`config.mk`:
```
export PLATFORM = asap7
export DESIGN_NAME = data_receiver
export DESIGN_NICKNAME = d
export VERILOG_FILES = /design/src/rtl/serial_defs.sv /design/src/rtl/serial_receiver.sv /design/src/rtl/data_receiver.sv
export SDC_FILE = /design/constraint.sdc
export NUM_CORES = 1
export LEC_CHECK = 0
export ABC_AREA = 1
export BUFFER_PORTS_ARGS = -buffer_cell BUFx2_ASAP7_75t_R
export CORE_UTILIZATION = 55
export CORNER = TC
export CTS_BUF_LIST = BUFx8_ASAP7_75t_R
export DETAILED_ROUTE_END_ITERATION = 6
export GPL_TIMING_DRIVEN = 1
export HOLD_SLACK_MARGIN = 6.0
export PLACE_DENSITY_LB_ADDON = 0.12
export SYNTH_ARGS = -nofsm -noshare
export SYNTH_HDL_FRONTEND = slang
export SYNTH_HIERARCHICAL = 1
export SYNTH_MINIMUM_KEEP_SIZE = 0
export SYNTH_SLANG_ARGS = --single-unit
```
`constraint.sdc`:
```
# times in ps, capacitances in fF
create_clock -name clk -period 320 [get_ports clk]
set_input_delay 64 -clock clk [delete_from_list [all_inputs] [get_ports clk]]
set_output_delay 64 -clock clk [all_outputs]
set_load 1 [all_outputs]
```
`src/rtl/serial_defs.sv`:
```
// Framing constants and bit-level FSM encodings shared by the serial transmitter and receiver.
// No logic, no latency, no flow control.
package serial_defs;

    localparam logic START_BIT = 1'b0;
    localparam logic STOP_BIT  = 1'b1;
    localparam int   DATA_BITS = 8;

    typedef enum logic [2:0] {
        IDLE,
        START,
        DATA,
        STOP,
        WAIT_HIGH
    } rx_state_e;

endpackage

```
`src/rtl/serial_receiver.sv`:
```
// Recovers framed bytes (start, 8 data LSB first, stop) from a synchronized serial line.
// Latency: 2-cycle synchronizer, then byte_valid/byte_err pulse at the mid-stop-bit sample.
// No backpressure: byte_valid is a one-cycle strobe that the consumer must take.
module serial_receiver
    import serial_defs::*;
#(
    parameter int CLKS_PER_BIT = 16
) (
    input  logic                 clk,
    input  logic                 rst_n,
    input  logic                 rx_serial,
    output logic [DATA_BITS-1:0] byte_data,
    output logic                 byte_valid,
    output logic                 byte_err,
    output logic                 rx_active
);

    localparam int CW = $clog2(CLKS_PER_BIT);
    localparam int BW = $clog2(DATA_BITS);
    localparam logic [CW-1:0] HALF_CNT = CW'(CLKS_PER_BIT / 2 - 1);
    localparam logic [CW-1:0] FULL_CNT = CW'(CLKS_PER_BIT - 1);
    localparam logic [BW-1:0] LAST_BIT = BW'(DATA_BITS - 1);

    logic                 sync1_q, sync2_q, rx_prev_q;
    rx_state_e            state_q, state_d;
    logic [CW-1:0]        cnt_q, cnt_d;
    logic [BW-1:0]        bit_idx_q, bit_idx_d;
    logic [DATA_BITS-1:0] shift_q, shift_d;

    // rx_prev_q trails the synchronized line by one cycle for falling-edge detection.
    always_ff @(posedge clk or negedge rst_n) begin
        if (!rst_n) begin
            sync1_q   <= 1'b1;
            sync2_q   <= 1'b1;
            rx_prev_q <= 1'b1;
            state_q   <= IDLE;
            cnt_q     <= '0;
            bit_idx_q <= '0;
            shift_q   <= '0;
        end else begin
            sync1_q   <= rx_serial;
            sync2_q   <= sync1_q;
            rx_prev_q <= sync2_q;
            state_q   <= state_d;
            cnt_q     <= cnt_d;
            bit_idx_q <= bit_idx_d;
            shift_q   <= shift_d;
        end
    end

    always_comb begin
        state_d    = state_q;
        cnt_d      = cnt_q;
        bit_idx_d  = bit_idx_q;
        shift_d    = shift_q;
        byte_valid = 1'b0;
        byte_err   = 1'b0;
        case (state_q)
            IDLE: begin
                if (rx_prev_q && !sync2_q) begin
                    state_d = START;
                    cnt_d   = '0;
                end
            end
            START: begin
                if (cnt_q == HALF_CNT) begin
                    cnt_d     = '0;
                    bit_idx_d = '0;
                    state_d   = (sync2_q == START_BIT) ? DATA : IDLE;
                end else begin
                    cnt_d = cnt_q + 1'b1;
                end
            end
            DATA: begin
                if (cnt_q == FULL_CNT) begin
                    cnt_d     = '0;
                    shift_d   = {sync2_q, shift_q[DATA_BITS-1:1]};
                    bit_idx_d = bit_idx_q + 1'b1;
                    if (bit_idx_q == LAST_BIT) begin
                        state_d = STOP;
                    end
                end else begin
                    cnt_d = cnt_q + 1'b1;
                end
            end
            STOP: begin
                if (cnt_q == FULL_CNT) begin
                    cnt_d = '0;
                    if (sync2_q == STOP_BIT) begin
                        byte_valid = 1'b1;
                        state_d    = IDLE;
                    end else begin
                        byte_err = 1'b1;
                        state_d  = WAIT_HIGH;
                    end
                end else begin
                    cnt_d = cnt_q + 1'b1;
                end
            end
            WAIT_HIGH: begin
                if (sync2_q) begin
                    state_d = IDLE;
                end
            end
            default: state_d = IDLE;
        endcase
    end

    assign byte_data = shift_q;
    assign rx_active = (state_q != IDLE);

endmodule

```
`src/rtl/data_receiver.sv`:
```
// Assembles BYTES_PER_WORD serial bytes (first byte in [7:0]) into one word with gap and frame checking.
// Latency: out_valid rises 2 cycles after the last byte's stop-bit sample.
// Backpressure: a completed word finding out_valid set and out_ready low is dropped with an overrun pulse.
module data_receiver
    import serial_defs::*;
#(
    parameter int CLKS_PER_BIT   = 16,
    parameter int BYTES_PER_WORD = 8,
    parameter int GAP_TIMEOUT    = 1024
) (
    input  logic                        clk,
    input  logic                        rst_n,
    input  logic                        rx_serial,
    output logic [8*BYTES_PER_WORD-1:0] out_data,
    output logic                        out_valid,
    input  logic                        out_ready,
    output logic                        busy,
    output logic                        frame_error,
    output logic                        overrun
);

    localparam int WW = 8 * BYTES_PER_WORD;
    localparam int KW = $clog2(BYTES_PER_WORD);
    localparam int GW = $clog2(GAP_TIMEOUT + 1);
    localparam logic [KW-1:0] LAST_BYTE = KW'(BYTES_PER_WORD - 1);
    localparam logic [GW-1:0] GAP_LAST  = GW'(GAP_TIMEOUT - 1);

    logic [DATA_BITS-1:0] byte_data;
    logic                 byte_valid, byte_err, rx_active;

    logic [KW-1:0] k_q, k_d;
    logic [WW-1:0] asm_q, asm_d;
    logic [GW-1:0] gap_q, gap_d;
    logic          done_q, done_d;
    logic [WW-1:0] out_data_q, out_data_d;
    logic          out_valid_q, out_valid_d;
    logic          frame_error_q, frame_error_d;
    logic          overrun_q, overrun_d;
    logic          gap_timeout;

    serial_receiver #(
        .CLKS_PER_BIT (CLKS_PER_BIT)
    ) u_serial_receiver (
        .clk        (clk),
        .rst_n      (rst_n),
        .rx_serial  (rx_serial),
        .byte_data  (byte_data),
        .byte_valid (byte_valid),
        .byte_err   (byte_err),
        .rx_active  (rx_active)
    );

    always_ff @(posedge clk or negedge rst_n) begin
        if (!rst_n) begin
            k_q           <= '0;
            asm_q         <= '0;
            gap_q         <= '0;
            done_q        <= 1'b0;
            out_data_q    <= '0;
            out_valid_q   <= 1'b0;
            frame_error_q <= 1'b0;
            overrun_q     <= 1'b0;
        end else begin
            k_q           <= k_d;
            asm_q         <= asm_d;
            gap_q         <= gap_d;
            done_q        <= done_d;
            out_data_q    <= out_data_d;
            out_valid_q   <= out_valid_d;
            frame_error_q <= frame_error_d;
            overrun_q     <= overrun_d;
        end
    end

    // Gap timer only runs between bytes of a partial word; any start detection leaves IDLE and clears it.
    assign gap_timeout = (k_q != '0) && !rx_active && (gap_q == GAP_LAST);

    always_comb begin
        k_d           = k_q;
        asm_d         = asm_q;
        gap_d         = gap_q;
        done_d        = 1'b0;
        out_data_d    = out_data_q;
        out_valid_d   = out_valid_q;
        frame_error_d = 1'b0;
        overrun_d     = 1'b0;

        if (rx_active || (k_q == '0) || gap_timeout) begin
            gap_d = '0;
        end else begin
            gap_d = gap_q + 1'b1;
        end

        if (byte_err || gap_timeout) begin
            k_d           = '0;
            asm_d         = '0;
            frame_error_d = 1'b1;
        end else if (byte_valid) begin
            asm_d[int'(k_q)*8 +: 8] = byte_data;
            if (k_q == LAST_BYTE) begin
                k_d    = '0;
                done_d = 1'b1;
            end else begin
                k_d = k_q + 1'b1;
            end
        end

        // Acceptance is applied first so a same-cycle load leaves out_valid set with the new word.
        if (out_valid_q && out_ready) begin
            out_valid_d = 1'b0;
        end
        if (done_q) begin
            if (!out_valid_q || out_ready) begin
                out_data_d  = asm_q;
                out_valid_d = 1'b1;
            end else begin
                overrun_d = 1'b1;
            end
        end
    end

    assign out_data    = out_data_q;
    assign out_valid   = out_valid_q;
    assign frame_error = frame_error_q;
    assign overrun     = overrun_q;
    assign busy        = (k_q != '0) || rx_active;

endmodule

```
`asap7_excerpts/config.mk`:
```
# Excerpt of asap7/config.mk
# A value set with ?= is a default, which the design's own settings replace.
export DONT_USE_CELLS          = *x1p*_ASAP7* *xp*_ASAP7*
export DONT_USE_CELLS          += SDF* ICG*
export IO_PLACER_H             ?= M4
export IO_PLACER_V             ?= M5
export MIN_ROUTING_LAYER       ?= M2
export MIN_CLK_ROUTING_LAYER   ?= M4
export MAX_ROUTING_LAYER       ?= M7
```
`asap7_excerpts/tech.lef`:
```
# Excerpt of asap7/lef/asap7_tech_1x_201209.lef
LAYER M2
  TYPE ROUTING ;
  DIRECTION HORIZONTAL ;
  WIDTH 0.018 ;
  PITCH 0.045 0.036 ;
END M2
LAYER M3
  TYPE ROUTING ;
  DIRECTION VERTICAL ;
  PITCH 0.036 ;
  WIDTH 0.018 ;
END M3
LAYER M4
  TYPE ROUTING ;
  DIRECTION HORIZONTAL ;
  PITCH 0.048 ;
  WIDTH 0.024 ;
END M4
LAYER M5
  TYPE ROUTING ;
  DIRECTION VERTICAL ;
  PITCH 0.048 ;
  WIDTH 0.024 ;
END M5
LAYER M6
  TYPE ROUTING ;
  DIRECTION HORIZONTAL ;
  PITCH 0.064 ;
  WIDTH 0.032 ;
END M6
LAYER M7
  TYPE ROUTING ;
  DIRECTION VERTICAL ;
  PITCH 0.064 ;
  WIDTH 0.032 ;
  TYPE ROUTING ;
  DIRECTION VERTICAL ;
END M7
# Excerpt of asap7/lef/asap7sc7p5t_28_R_1x_220121a.lef
SITE asap7sc7p5t
  CLASS CORE ;
  SIZE 0.054 BY 0.270 ;
END asap7sc7p5t
```
`asap7_excerpts/setRC.tcl`:
```
# Excerpt of asap7/setRC.tcl
# kohm/um and fF/um, for estimates until the routed wires are extracted.
set_layer_rc -layer M2 -resistance 4.62311E-02 -capacitance 1.84542E-01
set_layer_rc -layer M3 -resistance 3.63251E-02 -capacitance 1.53955E-01
set_layer_rc -layer M4 -resistance 2.03083E-02 -capacitance 1.89434E-01
set_layer_rc -layer M5 -resistance 1.93005E-02 -capacitance 1.71593E-01
set_layer_rc -layer M6 -resistance 1.18619E-02 -capacitance 1.76146E-01
set_layer_rc -layer M7 -resistance 1.25311E-02 -capacitance 1.47030E-01
set_wire_rc -signal -resistance 3.23151E-02 -capacitance 1.73323E-01
set_wire_rc -clock -resistance 5.13971E-02 -capacitance 1.44549E-01
```
`asap7_excerpts/cells.lib`:
```
/* Parts of the Liberty data used for synthesis and timing (excerpt, values as in the source). It
   holds, for a selection of cell families, the type with the most instances after synthesis of the
   first run. It also covers part of the worst setup path after synthesis of the first run. Some of
   that path's arcs have their delay table, with only the index points near the path's slews and
   loads. Where several tables fit an arc's edges, the slowest sets its delay; tables that set no
   delay on this path are left out. The other tables are samples, cut to their first index points.
   Units and nominal conditions, the same in each file, are given once. Other cells, attributes and
   tables are omitted. */
/* asap7/lib/NLDM/asap7sc7p5t_AO_RVT_TT_nldm_211120.lib.gz */
library (asap7sc7p5t_AO_RVT_TT_nldm_211120) {
  delay_model : table_lookup;
  capacitive_load_unit (1,ff);
  leakage_power_unit : "1pW";
  time_unit : "1ps";
  voltage_unit : "1V";
  input_threshold_pct_fall : 50;
  input_threshold_pct_rise : 50;
  nom_temperature : 25;
  nom_voltage : 0.7;
  output_threshold_pct_fall : 50;
  output_threshold_pct_rise : 50;
  slew_lower_threshold_pct_fall : 10;
  slew_lower_threshold_pct_rise : 10;
  slew_upper_threshold_pct_fall : 90;
  slew_upper_threshold_pct_rise : 90;
  operating_conditions (PVT_0P7V_25C) {
    process : 1;
    temperature : 25;
    voltage : 0.7;
  }
  lu_table_template (delay_template_7x7_x1) {
    variable_1 : input_net_transition;
    variable_2 : total_output_net_capacitance;
  }
  cell (AO21x1_ASAP7_75t_R) {
    area : 0.08748;
    leakage_power () {
      value : 121.333;
    }
    pin (Y) {
      direction : output;
      function : "(A1 * A2) + (B)";
      timing () {
        related_pin : "B";
        timing_sense : positive_unate;
        timing_type : combinational;
        when : "(!A1 * A2)";
        cell_fall (delay_template_7x7_x1) {
          index_1 ("10, 20");
          index_2 ("0.72, 1.44, 2.88");
          values ( \
            "22.0584, 25.1099, 30.3734", \
            "24.6174, 27.6486, 32.9208" \
          );
        }
      }
    }
    pin (A1) {
      direction : input;
      capacitance : 0.556025;
    }
    pin (A2) {
      direction : input;
      capacitance : 0.57002;
    }
    pin (B) {
      direction : input;
      capacitance : 0.570737;
    }
  }
}
/* asap7/lib/NLDM/asap7sc7p5t_INVBUF_RVT_TT_nldm_220122.lib.gz */
library (asap7sc7p5t_INVBUF_RVT_TT_nldm_211120) {
  lu_table_template (delay_template_7x7_x1) {
    variable_1 : input_net_transition;
    variable_2 : total_output_net_capacitance;
  }
  cell (BUFx2_ASAP7_75t_R) {
    area : 0.0729;
    pin (Y) {
      direction : output;
      function : "A";
      timing () {
        related_pin : "A";
        timing_sense : positive_unate;
        timing_type : combinational;
        cell_rise (delay_template_7x7_x1) {
          index_1 ("5, 10, 20, 40");
          index_2 ("5.76, 11.52, 23.04");
          values ( \
            "26.5415, 38.1179, 60.9729", \
            "28.3809, 39.8884, 62.7182", \
            "31.5351, 43.0399, 65.9169", \
            "37.1229, 48.6769, 71.4952" \
          );
        }
      }
    }
    pin (A) {
      direction : input;
      capacitance : 0.534279;
    }
  }
  cell (INVx1_ASAP7_75t_R) {
    area : 0.04374;
    leakage_power () {
      value : 51.1588;
    }
    pin (Y) {
      direction : output;
      function : "!A";
      timing () {
        related_pin : "A";
        timing_sense : negative_unate;
        timing_type : combinational;
        cell_fall (delay_template_7x7_x1) {
          index_1 ("20, 40");
          index_2 ("0.72, 1.44, 2.88");
          values ( \
            "10.1061, 13.3743, 18.4017", \
            "13.269, 17.8226, 24.5832" \
          );
        }
      }
    }
    pin (A) {
      direction : input;
      capacitance : 0.619928;
    }
  }
}
/* asap7/lib/NLDM/asap7sc7p5t_SEQ_RVT_TT_nldm_220123.lib */
library (asap7sc7p5t_SEQ_RVT_TT_nldm_220123) {
  power_lut_template (passive_power_template_7x1) {
    variable_1 : input_transition_time;
  }
  cell (DFFASRHQNx1_ASAP7_75t_R) {
    area : 0.37908;
    leakage_power () {
      value : 288.555;
    }
    pin (QN) {
      direction : output;
      function : "IQN";
    }
    pin (CLK) {
      direction : input;
      capacitance : 0.462899;
      internal_power () {
        when : "(!D * !RESETN * !SETN * !QN)";
        rise_power (passive_power_template_7x1) {
          index_1 ("5, 10");
          values ( \
            "0.267014, 0.264108" \
          );
        }
      }
    }
    pin (D) {
      direction : input;
      capacitance : 0.561679;
    }
    pin (RESETN) {
      direction : input;
      capacitance : 0.73979;
    }
    pin (SETN) {
      direction : input;
      capacitance : 1.07945;
    }
    ff (IQN,IQNN) {
      clear : "!SETN";
      clocked_on : "CLK";
      next_state : "!D";
      preset : "!RESETN";
    }
  }
}
/* asap7/lib/NLDM/asap7sc7p5t_SIMPLE_RVT_TT_nldm_211120.lib.gz */
library (asap7sc7p5t_SIMPLE_RVT_TT_nldm_211120) {
  lu_table_template (delay_template_7x7_x1) {
    variable_1 : input_net_transition;
    variable_2 : total_output_net_capacitance;
  }
  power_lut_template (power_template_7x7_x1) {
    variable_1 : input_transition_time;
    variable_2 : total_output_net_capacitance;
  }
  cell (AND3x1_ASAP7_75t_R) {
    area : 0.08748;
    pin (Y) {
      direction : output;
      function : "(A * B * C)";
      timing () {
        related_pin : "A";
        timing_sense : positive_unate;
        timing_type : combinational;
        cell_rise (delay_template_7x7_x1) {
          index_1 ("5, 10, 20, 40, 80");
          index_2 ("0.72, 1.44, 2.88, 5.76, 11.52");
          values ( \
            "21.9032, 25.6856, 32.1542, 43.9193, 66.7778", \
            "23.199, 27.0287, 33.423, 45.264, 68.1175", \
            "26.0651, 29.7847, 36.242, 48.0587, 70.9473", \
            "30.938, 34.7693, 41.3084, 53.1461, 75.9972", \
            "37.527, 41.366, 47.9587, 60.032, 83.1851" \
          );
        }
      }
    }
    pin (A) {
      direction : input;
      capacitance : 0.589755;
    }
    pin (B) {
      direction : input;
      capacitance : 0.553015;
    }
    pin (C) {
      direction : input;
      capacitance : 0.55229;
    }
  }
  cell (NOR2x1_ASAP7_75t_R) {
    area : 0.08748;
    leakage_power () {
      value : 82.0628;
    }
    pin (Y) {
      direction : output;
      function : "(!A * !B)";
      internal_power () {
        related_pin : "B";
        rise_power (power_template_7x7_x1) {
          index_1 ("5, 10, 20");
          index_2 ("0.72, 1.44");
          values ( \
            "0.228081, 0.232551", \
            "0.22085, 0.227728", \
            "0.215885, 0.21955" \
          );
        }
      }
    }
    pin (A) {
      direction : input;
      capacitance : 1.00136;
    }
    pin (B) {
      direction : input;
      capacitance : 1.01718;
    }
  }
}
```
[The excerpt's cells in the synthesized netlist of the first run]
Cells by type
  DFFASRHQNx1: number 167, area of all instances 63.306 µm²
  NOR2x1: number 157, area of all instances 13.734 µm²
  AO21x1: number 132, area of all instances 11.547 µm²
  INVx1: number 113, area of all instances 4.943 µm²
  BUFx2: number 30, area of all instances 2.187 µm²
  AND3x1: number 11, area of all instances 0.962 µm²
  types not in the excerpt (26): number 182, area of all instances 20.339 µm²
  all cells: number 792, area of all instances 117.019 µm²

[Cell delays on the worst setup path before layout of the first run]
No wires, ideal clock.
Start of the path
  path kind: flip-flop to flip-flop
  launch clock arrival: 0.0 ps
Arcs
  DFFASRHQNx1: timing arc CLK->QN, transitions rise->fall, input transition 0.0 ps, fanout 5, load 5.86 fF, cell delay 79.3 ps, output arrival 79.3 ps
  NOR3x2: timing arc B->Y, transitions fall->rise, input transition 57.1 ps, fanout 5, load 5.09 fF, cell delay 30.3 ps, output arrival 109.6 ps
  NAND2x2: timing arc B->Y, transitions rise->fall, input transition 37.2 ps, fanout 4, load 4.25 fF, cell delay 19.4 ps, output arrival 129.0 ps
  INVx1: timing arc A->Y, transitions fall->rise, input transition 23.1 ps, fanout 1, load 0.59 fF, cell delay 11.5 ps, output arrival 140.6 ps
  AND3x1: timing arc A->Y, transitions rise->rise, input transition 12.4 ps, fanout 5, load 3.67 fF, cell delay 37.4 ps, output arrival 177.9 ps
  INVx1: timing arc A->Y, transitions rise->fall, input transition 37.6 ps, fanout 2, load 1.60 fF, cell delay 18.0 ps, output arrival 196.0 ps
  NOR2x1: timing arc B->Y, transitions fall->rise, input transition 19.8 ps, fanout 3, load 1.64 fF, cell delay 16.6 ps, output arrival 212.5 ps
  AND3x1: timing arc A->Y, transitions rise->rise, input transition 23.5 ps, fanout 1, load 0.53 fF, cell delay 25.9 ps, output arrival 238.5 ps
  BUFx2: timing arc A->Y, transitions rise->rise, input transition 12.2 ps, fanout 7, load 6.64 fF, cell delay 30.8 ps, output arrival 269.3 ps
  BUFx2: timing arc A->Y, transitions rise->rise, input transition 32.7 ps, fanout 10, load 6.59 fF, cell delay 36.8 ps, output arrival 306.0 ps
  NOR2x1: timing arc B->Y, transitions rise->fall, input transition 32.8 ps, fanout 1, load 0.57 fF, cell delay 13.2 ps, output arrival 319.2 ps
  AO21x1: timing arc B->Y, transitions fall->fall, input transition 14.6 ps, fanout 1, load 0.53 fF, cell delay 22.4 ps, output arrival 341.6 ps
  AND2x2: timing arc B->Y, transitions fall->fall, input transition 9.2 ps, fanout 1, load 0.56 fF, cell delay 18.5 ps, output arrival 360.2 ps
End of the path
  arrival time: 360.2 ps
  required time: 312.0 ps
  path slack: -48.2 ps

==> results.tsv, run 1 <==
metric	value	unit
whs	16.3	ps
clkPwrFrac	0.411	
antennaDiodeCount	0	
top_usage_layer	M2	
grt_max_degree	69	
gp_congestion	0.569	
yosys.area_share.simple	0.247	
dpl_cell_area	133	um^2
wl_m3	917	um
grt_use_m3	0.165	
viasPerCell	6.11	
placementRows	53	
yosys.area_share.adder	0	
max_freq	3250	MHz
p_per_area	8040	nW/um^2
cts-buffers-inserted	17	
fin_tns_setup	0	ps
wl_m2	790	um
post-route-util	0.661	
critPathKind	flip-flop to flip-flop	
layout.cells.non_filler	1153	
clock-sinks	167	
post-route-period-util	0.962	
synth_common_cells	DFFASRHQNx1 (167), NOR2x1 (157), AO21x1 (132), INVx1 (113), AND2x2 (67)	
rr_worst_depth	10	
firstDrtPassIters	4	
crit_top_cell	AND3x1	
ir_drop	0.00355	V
fin_crit	308	ps
yosysTopAreaCell	DFFASRHQNx1	
endpoint	asm_q[35]$_DFFE_PN0P_	
relSlewSlack	0.559	
crit_cells	10	
wl_m4	161	um
tritoncts	built	
dr.first_iter.drc_count	166	
root_buffer	BUFx8	
initial_core_util	0.563	
port_buffers	71	
hold_path_class	input port to flip-flop	
synth_comb_area_leader	simple AND/OR/NAND/NOR gates	
synth_xor_area_frac	0.00959	
tightest_slew	141	ps
syn_area	117	um^2
dpl.hpwl	1.30	mm
cp_max_fo	16	
finClkSkew	7.00	ps
fin_nets	1040	
yosysWarningCount	33	
synth_compound_area_frac	0.128	
p_seq_frac	0.407	
path_cells	INVx1 -> AND3x1 -> AND3x4 -> INVx3 -> NOR2x2 -> AND3x1 -> BUFx6f -> NOR2x1 -> AO21x1 -> AND2x2	
wl	1.91	mm
worstSkewPairLatency	66	ps
synth_most_common_cell	DFFASRHQNx1	
holdPathStages	2	
synthFlopType	DFFASRHQNx1	
grt_pass1_wl	3.17	mm
clkTransAtPathRegs	17	ps
dieArea	275	um^2
vias	7046	
critPathRequiredTime	378	ps
design_area	137	um^2
drc	0	
synth_cells	792	
cap_viol_max_count	0	
drv_slew	0	
cpPeakStageDelay	70	ps
ys_seq_elements	167	
r2r_start	u_serial_receiver/state_q[1]$_DFFE_PN0P_	
htree_levels	4	
die_w	16.6	um
intPower	0.000735	W
synth_cell_types	32	
setup_viol	0	
rsz0062_at_grt	false	
wl_per_cell	1.65	um
finalHoldViolations	0	
drive_above_1_share	0.227	
rrSetupSlack	12	ps
critPathCaptureType	flip-flop	
critPathTopFamily	simple AND/OR/NAND/NOR gates	
synth.top_cell.area_share	0.541	
dp_cells	1119	
ys_seq_area_frac	0.541	
crit_slowest_cell	DFFASRHQNx1	
critPathArrivalTime	365	ps
core-area	208	um^2
synthToLayoutAreaGrowth	17.4	%
netlist_top_cells_area	DFFASRHQNx1 (54%), NOR2x1 (12%), AO21x1 (9.9%), AND2x2 (5.0%), INVx1 (4.2%)	
io_pins	72	
synthArstFlopShare	1.00	
switching_share	0.334	
combPwrFrac	0.182	
overflow	0	
cts_buffer_depth	2	
startpoint	u_serial_receiver/state_q[1]$_DFFE_PN0P_	
multi_input_area	45.7	um^2
start_kind	flip-flop	
regArea	63.3	um^2
fillers	1150	
grt_util_all_layers	0.0868	
min-delay-start	rx_serial	
leakagePower	107	nW
p_switching	0.000369	W
fp.dieH	16.6	um
path_buf_inv	3	
grt_util_m2	0.219	
m4_usage	0.0259	
grt_pass1_vias	6436	
run_status	finished clean	
ant_nets	0	
synth_area_per_cell	0.148	um^2
r2r-end	asm_q[35]$_DFFE_PN0P_	
==> worst min path at each step <==
stage / to / slack (ps)
3_3_place_gp: u_serial_receiver/sync2_q$_DFF_PN1_ / 47
3_5_place_dp: u_serial_receiver/sync2_q$_DFF_PN1_ / 48
2_1_floorplan: u_serial_receiver/rx_prev_q$_DFF_PN1_ / 37
5_1_grt: u_serial_receiver/sync1_q$_DFF_PN1_ / 12
6_report: u_serial_receiver/sync1_q$_DFF_PN1_ / 16
4_1_cts: u_serial_receiver/sync1_q$_DFF_PN1_ / 16
==> power by group through the flow <==
stage	sequential [W]	clock [W]	combinational, W
floorplan	0.000466	0	0.000149
CTS	0.000450	0.000458	0.000201
global route	0.000450	0.000475	0.000214
global placement	0.000461	0	0.000199
detailed placement	0.000461	0	0.000200
finish	0.000449	0.000454	0.000201
==> timing repair <==
item                                    4_1_cts  5_1_grt
setup buffers                                 0        1
endpoints found under the hold margin         5        0
endpoints found under the setup margin        0        6
hold buffers                                  2        0
resized for setup                             0        1
==> worst reg2reg max path, stage delays in order, from the launching register on <==
cell and delay [ps]:
DFFASRHQNx1 70, INVx1 19, AND3x1 34, AND3x4 37, INVx3 13, NOR2x2 13
AND3x1 29, BUFx6f 28, NOR2x1 17, AO21x1 23, AND2x2 19
==> state kept, by name, summed over array words and instances, names as in the netlist, 3 cells and up <==
signal	count
k_q	3
gap_q	11
u_serial_receiver/cnt_q	4
out_data	64
u_serial_receiver/bit_idx_q	3
u_serial_receiver/byte_data	8
asm_q	64
u_serial_receiver/state_q	3
==> placed cells by master (no fill, tap or decap), drive strengths merged <==
cell	synthesis	routed
NAND2	30	30
OR3	1	1
BUF	38	118
OA21	2	2
TIEHI	2	167
XNOR2	2	2
OR2	3	3
OR4	1	1
OAI21	12	12
DFFASRHQN	167	167
NOR3	4	4
AOI211	6	6
AND4	1	1
AND2	67	67
NOR2	161	161
NAND3	21	21
INV	119	129
AO21	132	132
AND3	11	11
XOR2	5	5
AOI21	7	7
==> per-stage QoR <==
stage	setup WS, ps	power [W]
after floorplan	-6.04	0.000615
after global placement	14.2	0.000660
after detailed placement	11.1	0.000661
after CTS	12.5	0.00111
after global routing	4.39	0.00114
final	12.3	0.00110
==> per-layer routing <==
| metal | up-vias | part of all wire |
|---|---|---|
| M1 | 2751 | - |
| M2 | 3861 | 0.41 |
| M3 | 384 | 0.48 |
| M4 | 50 | 0.084 |
| M5 | 0 | 0.019 |
| M6 | 0 | 0 |
| M7 | - | 0 |
==> layout make-up <==
type                       instances  share of cell area
sequential                       167               0.461
multi-input combinational        466               0.333
timing repair buffer              98              0.0589
tie                              167              0.0532
inverter                         119              0.0398
clock buffer                      20              0.0255
tap                              106              0.0225
clock inverter                    10             0.00648
==> cell families after synthesis <==
kind of cell,count (synthesis)
compound gates,159
xor+xnor,7
buf+inv,157
flops,167
other cells,2
simple gates,300
(Power assumes the default switching activity.)
==> run 2: changes to the inputs <==
--- a/config.mk
+++ b/config.mk
@@ -5,12 +5,12 @@
 export SDC_FILE = /design/constraint.sdc
 export NUM_CORES = 1
 export LEC_CHECK = 0
-export ABC_AREA = 1
-export BUFFER_PORTS_ARGS = -buffer_cell BUFx2_ASAP7_75t_R
+export ABC_AREA = 0
 export CORE_UTILIZATION = 55
 export CORNER = TC
 export CTS_BUF_LIST = BUFx8_ASAP7_75t_R
 export DETAILED_ROUTE_END_ITERATION = 6
+export DONT_BUFFER_PORTS = 1
 export GPL_TIMING_DRIVEN = 1
 export HOLD_SLACK_MARGIN = 6.0
 export PLACE_DENSITY_LB_ADDON = 0.12
==> constraint.sdc (replaced) <==
# times in ps, capacitances in fF
create_clock -name clk -period 320 [get_ports clk]
set_input_delay 16 -clock clk [delete_from_list [all_inputs] [get_ports clk]]
set_output_delay 16 -clock clk [all_outputs]
set_load 1 [all_outputs]
==> results.tsv, run 2 <==
metric	value	unit	change
cap_viol_max_count	0		unchanged
dr.first_iter.drc_count	196		was 166
leakagePower	91.6	nW	was 107 nW
placementRows	52		was 53
core-area	198	um^2	was 208 um^2
die_w	16.1	um	was 16.6 um
synth_most_common_cell	DFFASRHQNx1		unchanged
synth_comb_area_leader	simple AND/OR/NAND/NOR gates		unchanged
synth_common_cells	DFFASRHQNx1 (167), NAND2x1 (129), INVx1 (97), OA21x2 (80), OA211x2 (46)		was DFFASRHQNx1 (167), NOR2x1 (157), AO21x1 (132), INVx1 (113), AND2x2 (67)
ys_seq_elements	167		unchanged
dpl.hpwl	1.28	mm	was 1.30 mm
rr_worst_depth	8		was 10
endpoint	asm_q[18]$_DFFE_PN0P_		was asm_q[35]$_DFFE_PN0P_
max_freq	3130	MHz	was 3250 MHz
grt_pass1_vias	6339		was 6,436
rsz0062_at_grt	true		was false
grt_util_all_layers	0.0911		was 0.0868
fin_nets	903		was 1,040
port_buffers	0		was 71
syn_area	110	um^2	was 117 um^2
dpl_cell_area	120	um^2	was 133 um^2
critPathArrivalTime	364	ps	was 365 ps
firstDrtPassIters	3		was 4
start_kind	flip-flop		unchanged
drive_above_1_share	0.276		was 0.227
io_pins	72		unchanged
clock-sinks	167		unchanged
critPathKind	flip-flop to flip-flop		unchanged
critPathCaptureType	flip-flop		unchanged
critPathRequiredTime	365	ps	was 378 ps
drc	0		unchanged
ant_nets	0		unchanged
layout.cells.non_filler	1016		was 1,153
clkTransAtPathRegs	18	ps	was 17 ps
rrSetupSlack	0.8	ps	was 12 ps
ir_drop	0.00421	V	was 0.00355 V
yosysWarningCount	33		unchanged
startpoint	u_serial_receiver/cnt_q[3]$_DFFE_PN0P_		was u_serial_receiver/state_q[1]$_DFFE_PN0P_
synth_compound_area_frac	0.160		was 0.128
worstSkewPairLatency	63	ps	was 66 ps
viasPerCell	6.66		was 6.11
initial_core_util	0.555		was 0.563
synth.top_cell.area_share	0.576		was 0.541
setup_viol	0		unchanged
wl	1.92	mm	was 1.91 mm
synthToLayoutAreaGrowth	15.6	%	was 17.4%
p_per_area	9430	nW/um^2	was 8040 nW/um^2
cts-buffers-inserted	17		unchanged
synth_cell_types	25		was 32
tritoncts	built		unchanged
cts_buffer_depth	2		unchanged
post-route-period-util	0.998		was 0.962
mostFrequentLayoutCells	DFFASRHQNx1 (167), TIEHIx1 (167), NAND2x1 (124)		was DFFASRHQNx1 (167), TIEHIx1 (167), NOR2x1 (154)
gp_congestion	0.560		was 0.569
yosys.area_share.adder	0		unchanged
synth_cells	705		was 792
overflow	0		unchanged
fp.dieH	16.1	um	was 16.6 um
htree_levels	4		unchanged
finClkSkew	5.17	ps	was 7.00 ps
dieArea	260	um^2	was 275 um^2
synth_xor_area_frac	0.00438		was 0.00959
tightest_slew	138	ps	was 141 ps
wl_per_cell	1.89	um	was 1.65 um
grt_max_degree	140		was 69
vias	6764		was 7,046
design_area	127	um^2	was 137 um^2
synth_area_per_cell	0.156	um^2	was 0.148 um^2
fin_crit	319	ps	was 308 ps
whs	8.35	ps	was 16.3 ps
dp_cells	962		was 1,119
run_status	finished clean		unchanged
finalHoldViolations	0		unchanged
relSlewSlack	0.568		was 0.559
netlist_top_cells_area	DFFASRHQNx1 (58%), NAND2x1 (10%), OA21x2 (7.4%), OA211x2 (4.9%), INVx1 (3.9%)		was DFFASRHQNx1 (54%), NOR2x1 (12%), AO21x1 (9.9%), AND2x2 (5.0%), INVx1 (4.2%)
root_buffer	BUFx8		unchanged
yosys.area_share.simple	0.189		was 0.247
fin_tns_setup	0	ps	unchanged
cp_max_fo	8		was 16
yosysTopAreaCell	DFFASRHQNx1		unchanged
r2r_start	u_serial_receiver/cnt_q[3]$_DFFE_PN0P_		was u_serial_receiver/state_q[1]$_DFFE_PN0P_
synthArstFlopShare	1.00		unchanged
ys_seq_area_frac	0.576		was 0.541
antennaDiodeCount	0		unchanged
grt_pass1_wl	3.12	mm	was 3.17 mm
hold_path_class	input port to flip-flop		unchanged
synthFlopType	DFFASRHQNx1		unchanged
drv_slew	0		unchanged
r2r-end	asm_q[18]$_DFFE_PN0P_		was asm_q[35]$_DFFE_PN0P_
## run 2: changes by cell type after synthesis, moves of 16 or more
cell,previous run,this run
NOR2x1,157,20
AO21x1,132,14
NAND2x1,24,129
OA21x2,2,80
OA211x2,0,46
AND2x2,67,27
NAND3x1,21,0
INVx1,113,97
## run 2: cells by family after synthesis
logic type / Yosys count
simple gates: 233
other cells: 2
flops: 167
buf+inv: 140
compound gates: 160
xor+xnor: 3
## run 2: power breakdown
group	leakage (nW)	total, W	internal [W]	switching (W)
Clock	5.40	0.000433	0.000207	0.000226
Combinational	59.9	0.000273	0.000112	0.000161
Sequential	26.3	0.000491	0.000465	0.0000256
## run 2: layout make-up
| type | instances | area [um^2] |
|---|---|---|
| Timing Repair Buffer | 53 | 5.77 |
| Tap cell | 104 | 3.03 |
| Inverter | 97 | 4.29 |
| Clock buffer | 18 | 3.15 |
| Tie cell | 167 | 7.30 |
| Clock inverter | 14 | 1.04 |
| Multi-Input combinational cell | 396 | 39.1 |
| Sequential cell | 167 | 63.3 |
| Fill cell | 1009 | 70.9 |
## run 2: worst min-delay path by stage
stage	from	end	slack (ps)	depth (start not counted)
finish	out_ready	overrun$_DFF_PN0_	8	5
global route	out_ready	overrun$_DFF_PN0_	8	5
CTS	out_ready	overrun$_DFF_PN0_	7	5
detailed placement	rst_n	out_data[0]$_DFFE_PN0P_	0.09	0
global placement	rst_n	out_data[0]$_DFFE_PN0P_	1	0
floorplan	rst_n	u_serial_receiver/rx_prev_q$_DFF_PN1_	-11	0
## run 2: routing by layer
layer  vias up  global-route usage  wire length (um)
M5           0              0.0193                38
M3         320               0.192              1020
M2        3879               0.213               713
M4          62              0.0219               143
M1        2503                   -                 -
M7           -                   0                 0
M6           0                   0                 0
## run 2: timing repair
item | in CTS | in global routing
endpoints found under the setup margin | 0 | 39
setup buffers | 0 | 3
hold buffers | 13 | 3
endpoints found under the hold margin | 171 | 1
## run 2: worst max-delay path: stages (launching register included)
cell	delay (ps)
DFFASRHQNx1	65
OR4x1	46
OR3x1	35
INVx2	15
INVx2	14
OR4x1	50
BUFx6f	30
NAND2x1	15
OA211x2	27
## run 2: stage by stage
stage          total power [W]  setup slack (ps)  utilization
5_1_grt                0.00124             -7.69        0.642
2_1_floorplan         0.000698             -12.5            -
3_5_place_dp          0.000750              2.91        0.608
3_3_place_gp          0.000744              5.82        0.608
4_1_cts                0.00119            0.0546        0.634
6_report               0.00120             0.762        0.642
==> run 3: changes to the inputs <==
--- a/config.mk
+++ b/config.mk
@@ -6,7 +6,7 @@
 export NUM_CORES = 1
 export LEC_CHECK = 0
 export ABC_AREA = 0
-export CORE_UTILIZATION = 55
+export CORE_UTILIZATION = 59
 export CORNER = TC
 export CTS_BUF_LIST = BUFx8_ASAP7_75t_R
 export DETAILED_ROUTE_END_ITERATION = 6
@@ -16,6 +16,4 @@
 export PLACE_DENSITY_LB_ADDON = 0.12
 export SYNTH_ARGS = -nofsm -noshare
 export SYNTH_HDL_FRONTEND = slang
-export SYNTH_HIERARCHICAL = 1
-export SYNTH_MINIMUM_KEEP_SIZE = 0
 export SYNTH_SLANG_ARGS = --single-unit
==> results.tsv, run 3 <==
metric	value	unit	change
run_status	complete, but fails checks		was finished clean
failed_checks	negative hold slack, max-slew violations		
firstDrtPassIters	4		was 3
htree_levels	4		unchanged
synthToLayoutAreaGrowth	15.1	%	was 15.6%
syn_area	109	um^2	was 110 um^2
drv_slew	140		was 0
critPathCaptureType	flip-flop		unchanged
cpPeakStageDelay	63	ps	was 65 ps
fin_crit	315	ps	was 319 ps
dr.first_iter.drc_count	301		was 196
whs	-0.456	ps	was 8.35 ps
synth_most_common_cell	DFFASRHQNx1		unchanged
hold_path_class	input port to asynchronous set/reset pin		was input port to flip-flop
finClkSkew	5.00	ps	was 5.17 ps
critPathRequiredTime	364	ps	was 365 ps
path_cells	OR4x1 -> OR4x1 -> BUFx3 -> OR4x1 -> BUFx6f -> NAND2x1 -> OA211x2		was OR4x1 -> OR3x1 -> INVx2 -> INVx2 -> OR4x1 -> BUFx6f -> NAND2x1 -> OA211x2
netlist_top_cells_area	DFFASRHQNx1 (58%), NAND2x1 (12%), OA21x2 (7.6%), OA211x2 (7.4%), INVx1 (3.7%)		was DFFASRHQNx1 (58%), NAND2x1 (10%), OA21x2 (7.4%), OA211x2 (4.9%), INVx1 (3.9%)
core-area	179	um^2	was 198 um^2
wl	1.90	mm	was 1.92 mm
grt_util_all_layers	0.0966		was 0.0911
r2r-end	asm_q[28]$_DFFE_PN0P_		was asm_q[18]$_DFFE_PN0P_
synth.top_cell.area_share	0.582		was 0.576
io_pins	72		unchanged
setup_viol	0		unchanged
synth_area_per_cell	0.158	um^2	was 0.156 um^2
dpl.hpwl	1.24	mm	was 1.28 mm
critPathArrivalTime	359	ps	was 364 ps
clock-sinks	167		unchanged
synthFlopType	DFFASRHQNx1		unchanged
rsz0062_at_grt	true		unchanged
critPathKind	flip-flop to flip-flop		unchanged
post-route-period-util	0.983		was 0.998
tightest_slew	519	ps	was 138 ps
fp.dieH	15.6	um	was 16.1 um
cts-buffers-inserted	17		unchanged
synth_cells	690		was 705
tritoncts	built		unchanged
p_per_area	10200	nW/um^2	was 9430 nW/um^2
cap_viol_max_count	0		unchanged
root_buffer	BUFx8		unchanged
rr_worst_depth	7		was 8
port_buffers	0		unchanged
worstSkewPairLatency	64	ps	was 63 ps
drive_above_1_share	0.279		was 0.276
finalHoldViolations	1		was 0
synth_cell_types	26		was 25
mostFrequentLayoutCells	DFFASRHQNx1 (167), TIEHIx1 (167), NAND2x1 (145)		was DFFASRHQNx1 (167), TIEHIx1 (167), NAND2x1 (124)
cp_max_fo	16		was 8
crit_slowest_cell	DFFASRHQNx1		unchanged
overflow	0		unchanged
leakagePower	94.0	nW	was 91.6 nW
drc	0		unchanged
post-route-util	0.701		was 0.642
antennaDiodeCount	0		unchanged
initial_core_util	0.609		was 0.555
viasPerCell	6.86		was 6.66
fillers	887		was 1,009
rrSetupSlack	5	ps	was 0.8 ps
synth_common_cells	DFFASRHQNx1 (167), NAND2x1 (152), INVx1 (93), OA21x2 (81), OA211x2 (69)		was DFFASRHQNx1 (167), NAND2x1 (129), INVx1 (97), OA21x2 (80), OA211x2 (46)
relSlewSlack	-0.623		was 0.568
placementRows	49		was 52
ant_nets	0		unchanged
yosysWarningCount	1		was 33
clkTransAtPathRegs	17	ps	was 18 ps
r2r_start	u_serial_receiver.cnt_q[0]$_DFFE_PN0P_		was u_serial_receiver/cnt_q[3]$_DFFE_PN0P_
ys_seq_elements	167		unchanged
grt_max_degree	164		was 140
die_w	15.6	um	was 16.1 um
fin_nets	887		was 903
crit_top_cell	OR4x1		
dieArea	243	um^2	was 260 um^2
start_kind	flip-flop		unchanged
ir_drop	0.00368	V	was 0.00421 V
synthArstFlopShare	1.00		unchanged
grt_pass1_wl	3.07	mm	was 3.12 mm
cts_buffer_depth	2		unchanged
wl_per_cell	1.91	um	was 1.89 um
vias	6817		was 6,764
yosysTopAreaCell	DFFASRHQNx1		unchanged
grt_pass1_vias	6244		was 6,339
ys_seq_area_frac	0.582		was 0.576
gp_congestion	0.551		was 0.560
max_freq	3180	MHz	was 3130 MHz
## run 3: final cells by class
cell class | count | area [um^2] | area share
clock buffers | 19 | 3.32 | 0.0266
tie cells | 167 | 7.30 | 0.0584
inverters | 94 | 4.13 | 0.0330
well taps | 98 | 2.86 | 0.0228
repair buffers | 54 | 5.42 | 0.0433
flip-flops and latches | 167 | 63.3 | 0.506
clock inverters | 13 | 1.01 | 0.00804
multi-input cells | 382 | 37.8 | 0.302
## run 3: power breakdown
group | leakage (nW) | internal, W | switching (W)
Clock | 5.64 | 0.000217 | 0.000225
Sequential | 24.2 | 0.000459 | 0.0000497
Combinational | 64.2 | 0.000143 | 0.000189
## run 3: cell families after synthesis
| kind of cell | count (synthesis) | share of synthesized area |
|---|---|---|
| buffers and inverters | 140 | 0.0735 |
| other | 1 | 0.000402 |
| AND/OR/NAND/NOR | 213 | 0.175 |
| AO/OA/AOI/OAI | 168 | 0.167 |
| flip-flops | 167 | 0.582 |
| XOR/XNOR | 1 | 0.00147 |
## run 3: per-stage QoR
step | cells | worst slack, ps | area (um^2) | setup TNS (ps) | total power (W)
floorplan | 856 | -20.7 | 118 | -138 | 0.000760
global placement | 944 | -0.969 | 119 | -2.84 | 0.000820
detailed placement | 944 | -6.73 | 119 | -129 | 0.000825
CTS | 992 | 8.34 | 125 | 0 | 0.00128
global route | 994 | -1.16 | 125 | -4.71 | 0.00132
finish | 994 | 5.37 | 125 | 0 | 0.00128
## run 3: worst max-delay path: cells and delay by family, from the launching register on
kind,cells,cell delay (ps)
simple gates,4,145
compound gates,1,28
flops,1,63
buf+inv,2,57
## run 3: routing by layer
layer | share of wire | routed length (um) | track usage | vias up
M7 | 0 | 0 | 0 | -
M6 | 0 | 0 | 0 | 0
M5 | 0.024 | 46 | 0.0223 | 0
M4 | 0.10 | 191 | 0.0247 | 62
M3 | 0.52 | 983 | 0.195 | 462
M2 | 0.36 | 682 | 0.233 | 3823
M1 | - | - | - | 2470
## run 3: repair_timing
action / in CTS / in global routing
setup endpoints to repair: 56 / 31
hold buffers: 14 / 1
gates cloned: 0 / 0
pin swaps: 1 / 0
setup buffers: 2 / 1
endpoints found under the hold margin: 170 / 6
## run 3: worst max-delay path by stage
stage | start | endpoint | slack (ps) | cells past startpoint
detailed placement | u_serial_receiver.cnt_q[2]$_DFFE_PN0P_ | asm_q[28]$_DFFE_PN0P_ | -7 | 7
floorplan | u_serial_receiver.cnt_q[0]$_DFFE_PN0P_ | asm_q[54]$_DFFE_PN0P_ | -21 | 8
finish | u_serial_receiver.cnt_q[0]$_DFFE_PN0P_ | asm_q[28]$_DFFE_PN0P_ | 5 | 7
CTS | u_serial_receiver.cnt_q[2]$_DFFE_PN0P_ | asm_q[28]$_DFFE_PN0P_ | 8 | 7
global placement | u_serial_receiver.cnt_q[2]$_DFFE_PN0P_ | asm_q[30]$_DFFE_PN0P_ | -1 | 7
global route | u_serial_receiver.cnt_q[0]$_DFFE_PN0P_ | asm_q[30]$_DFFE_PN0P_ | -1 | 7
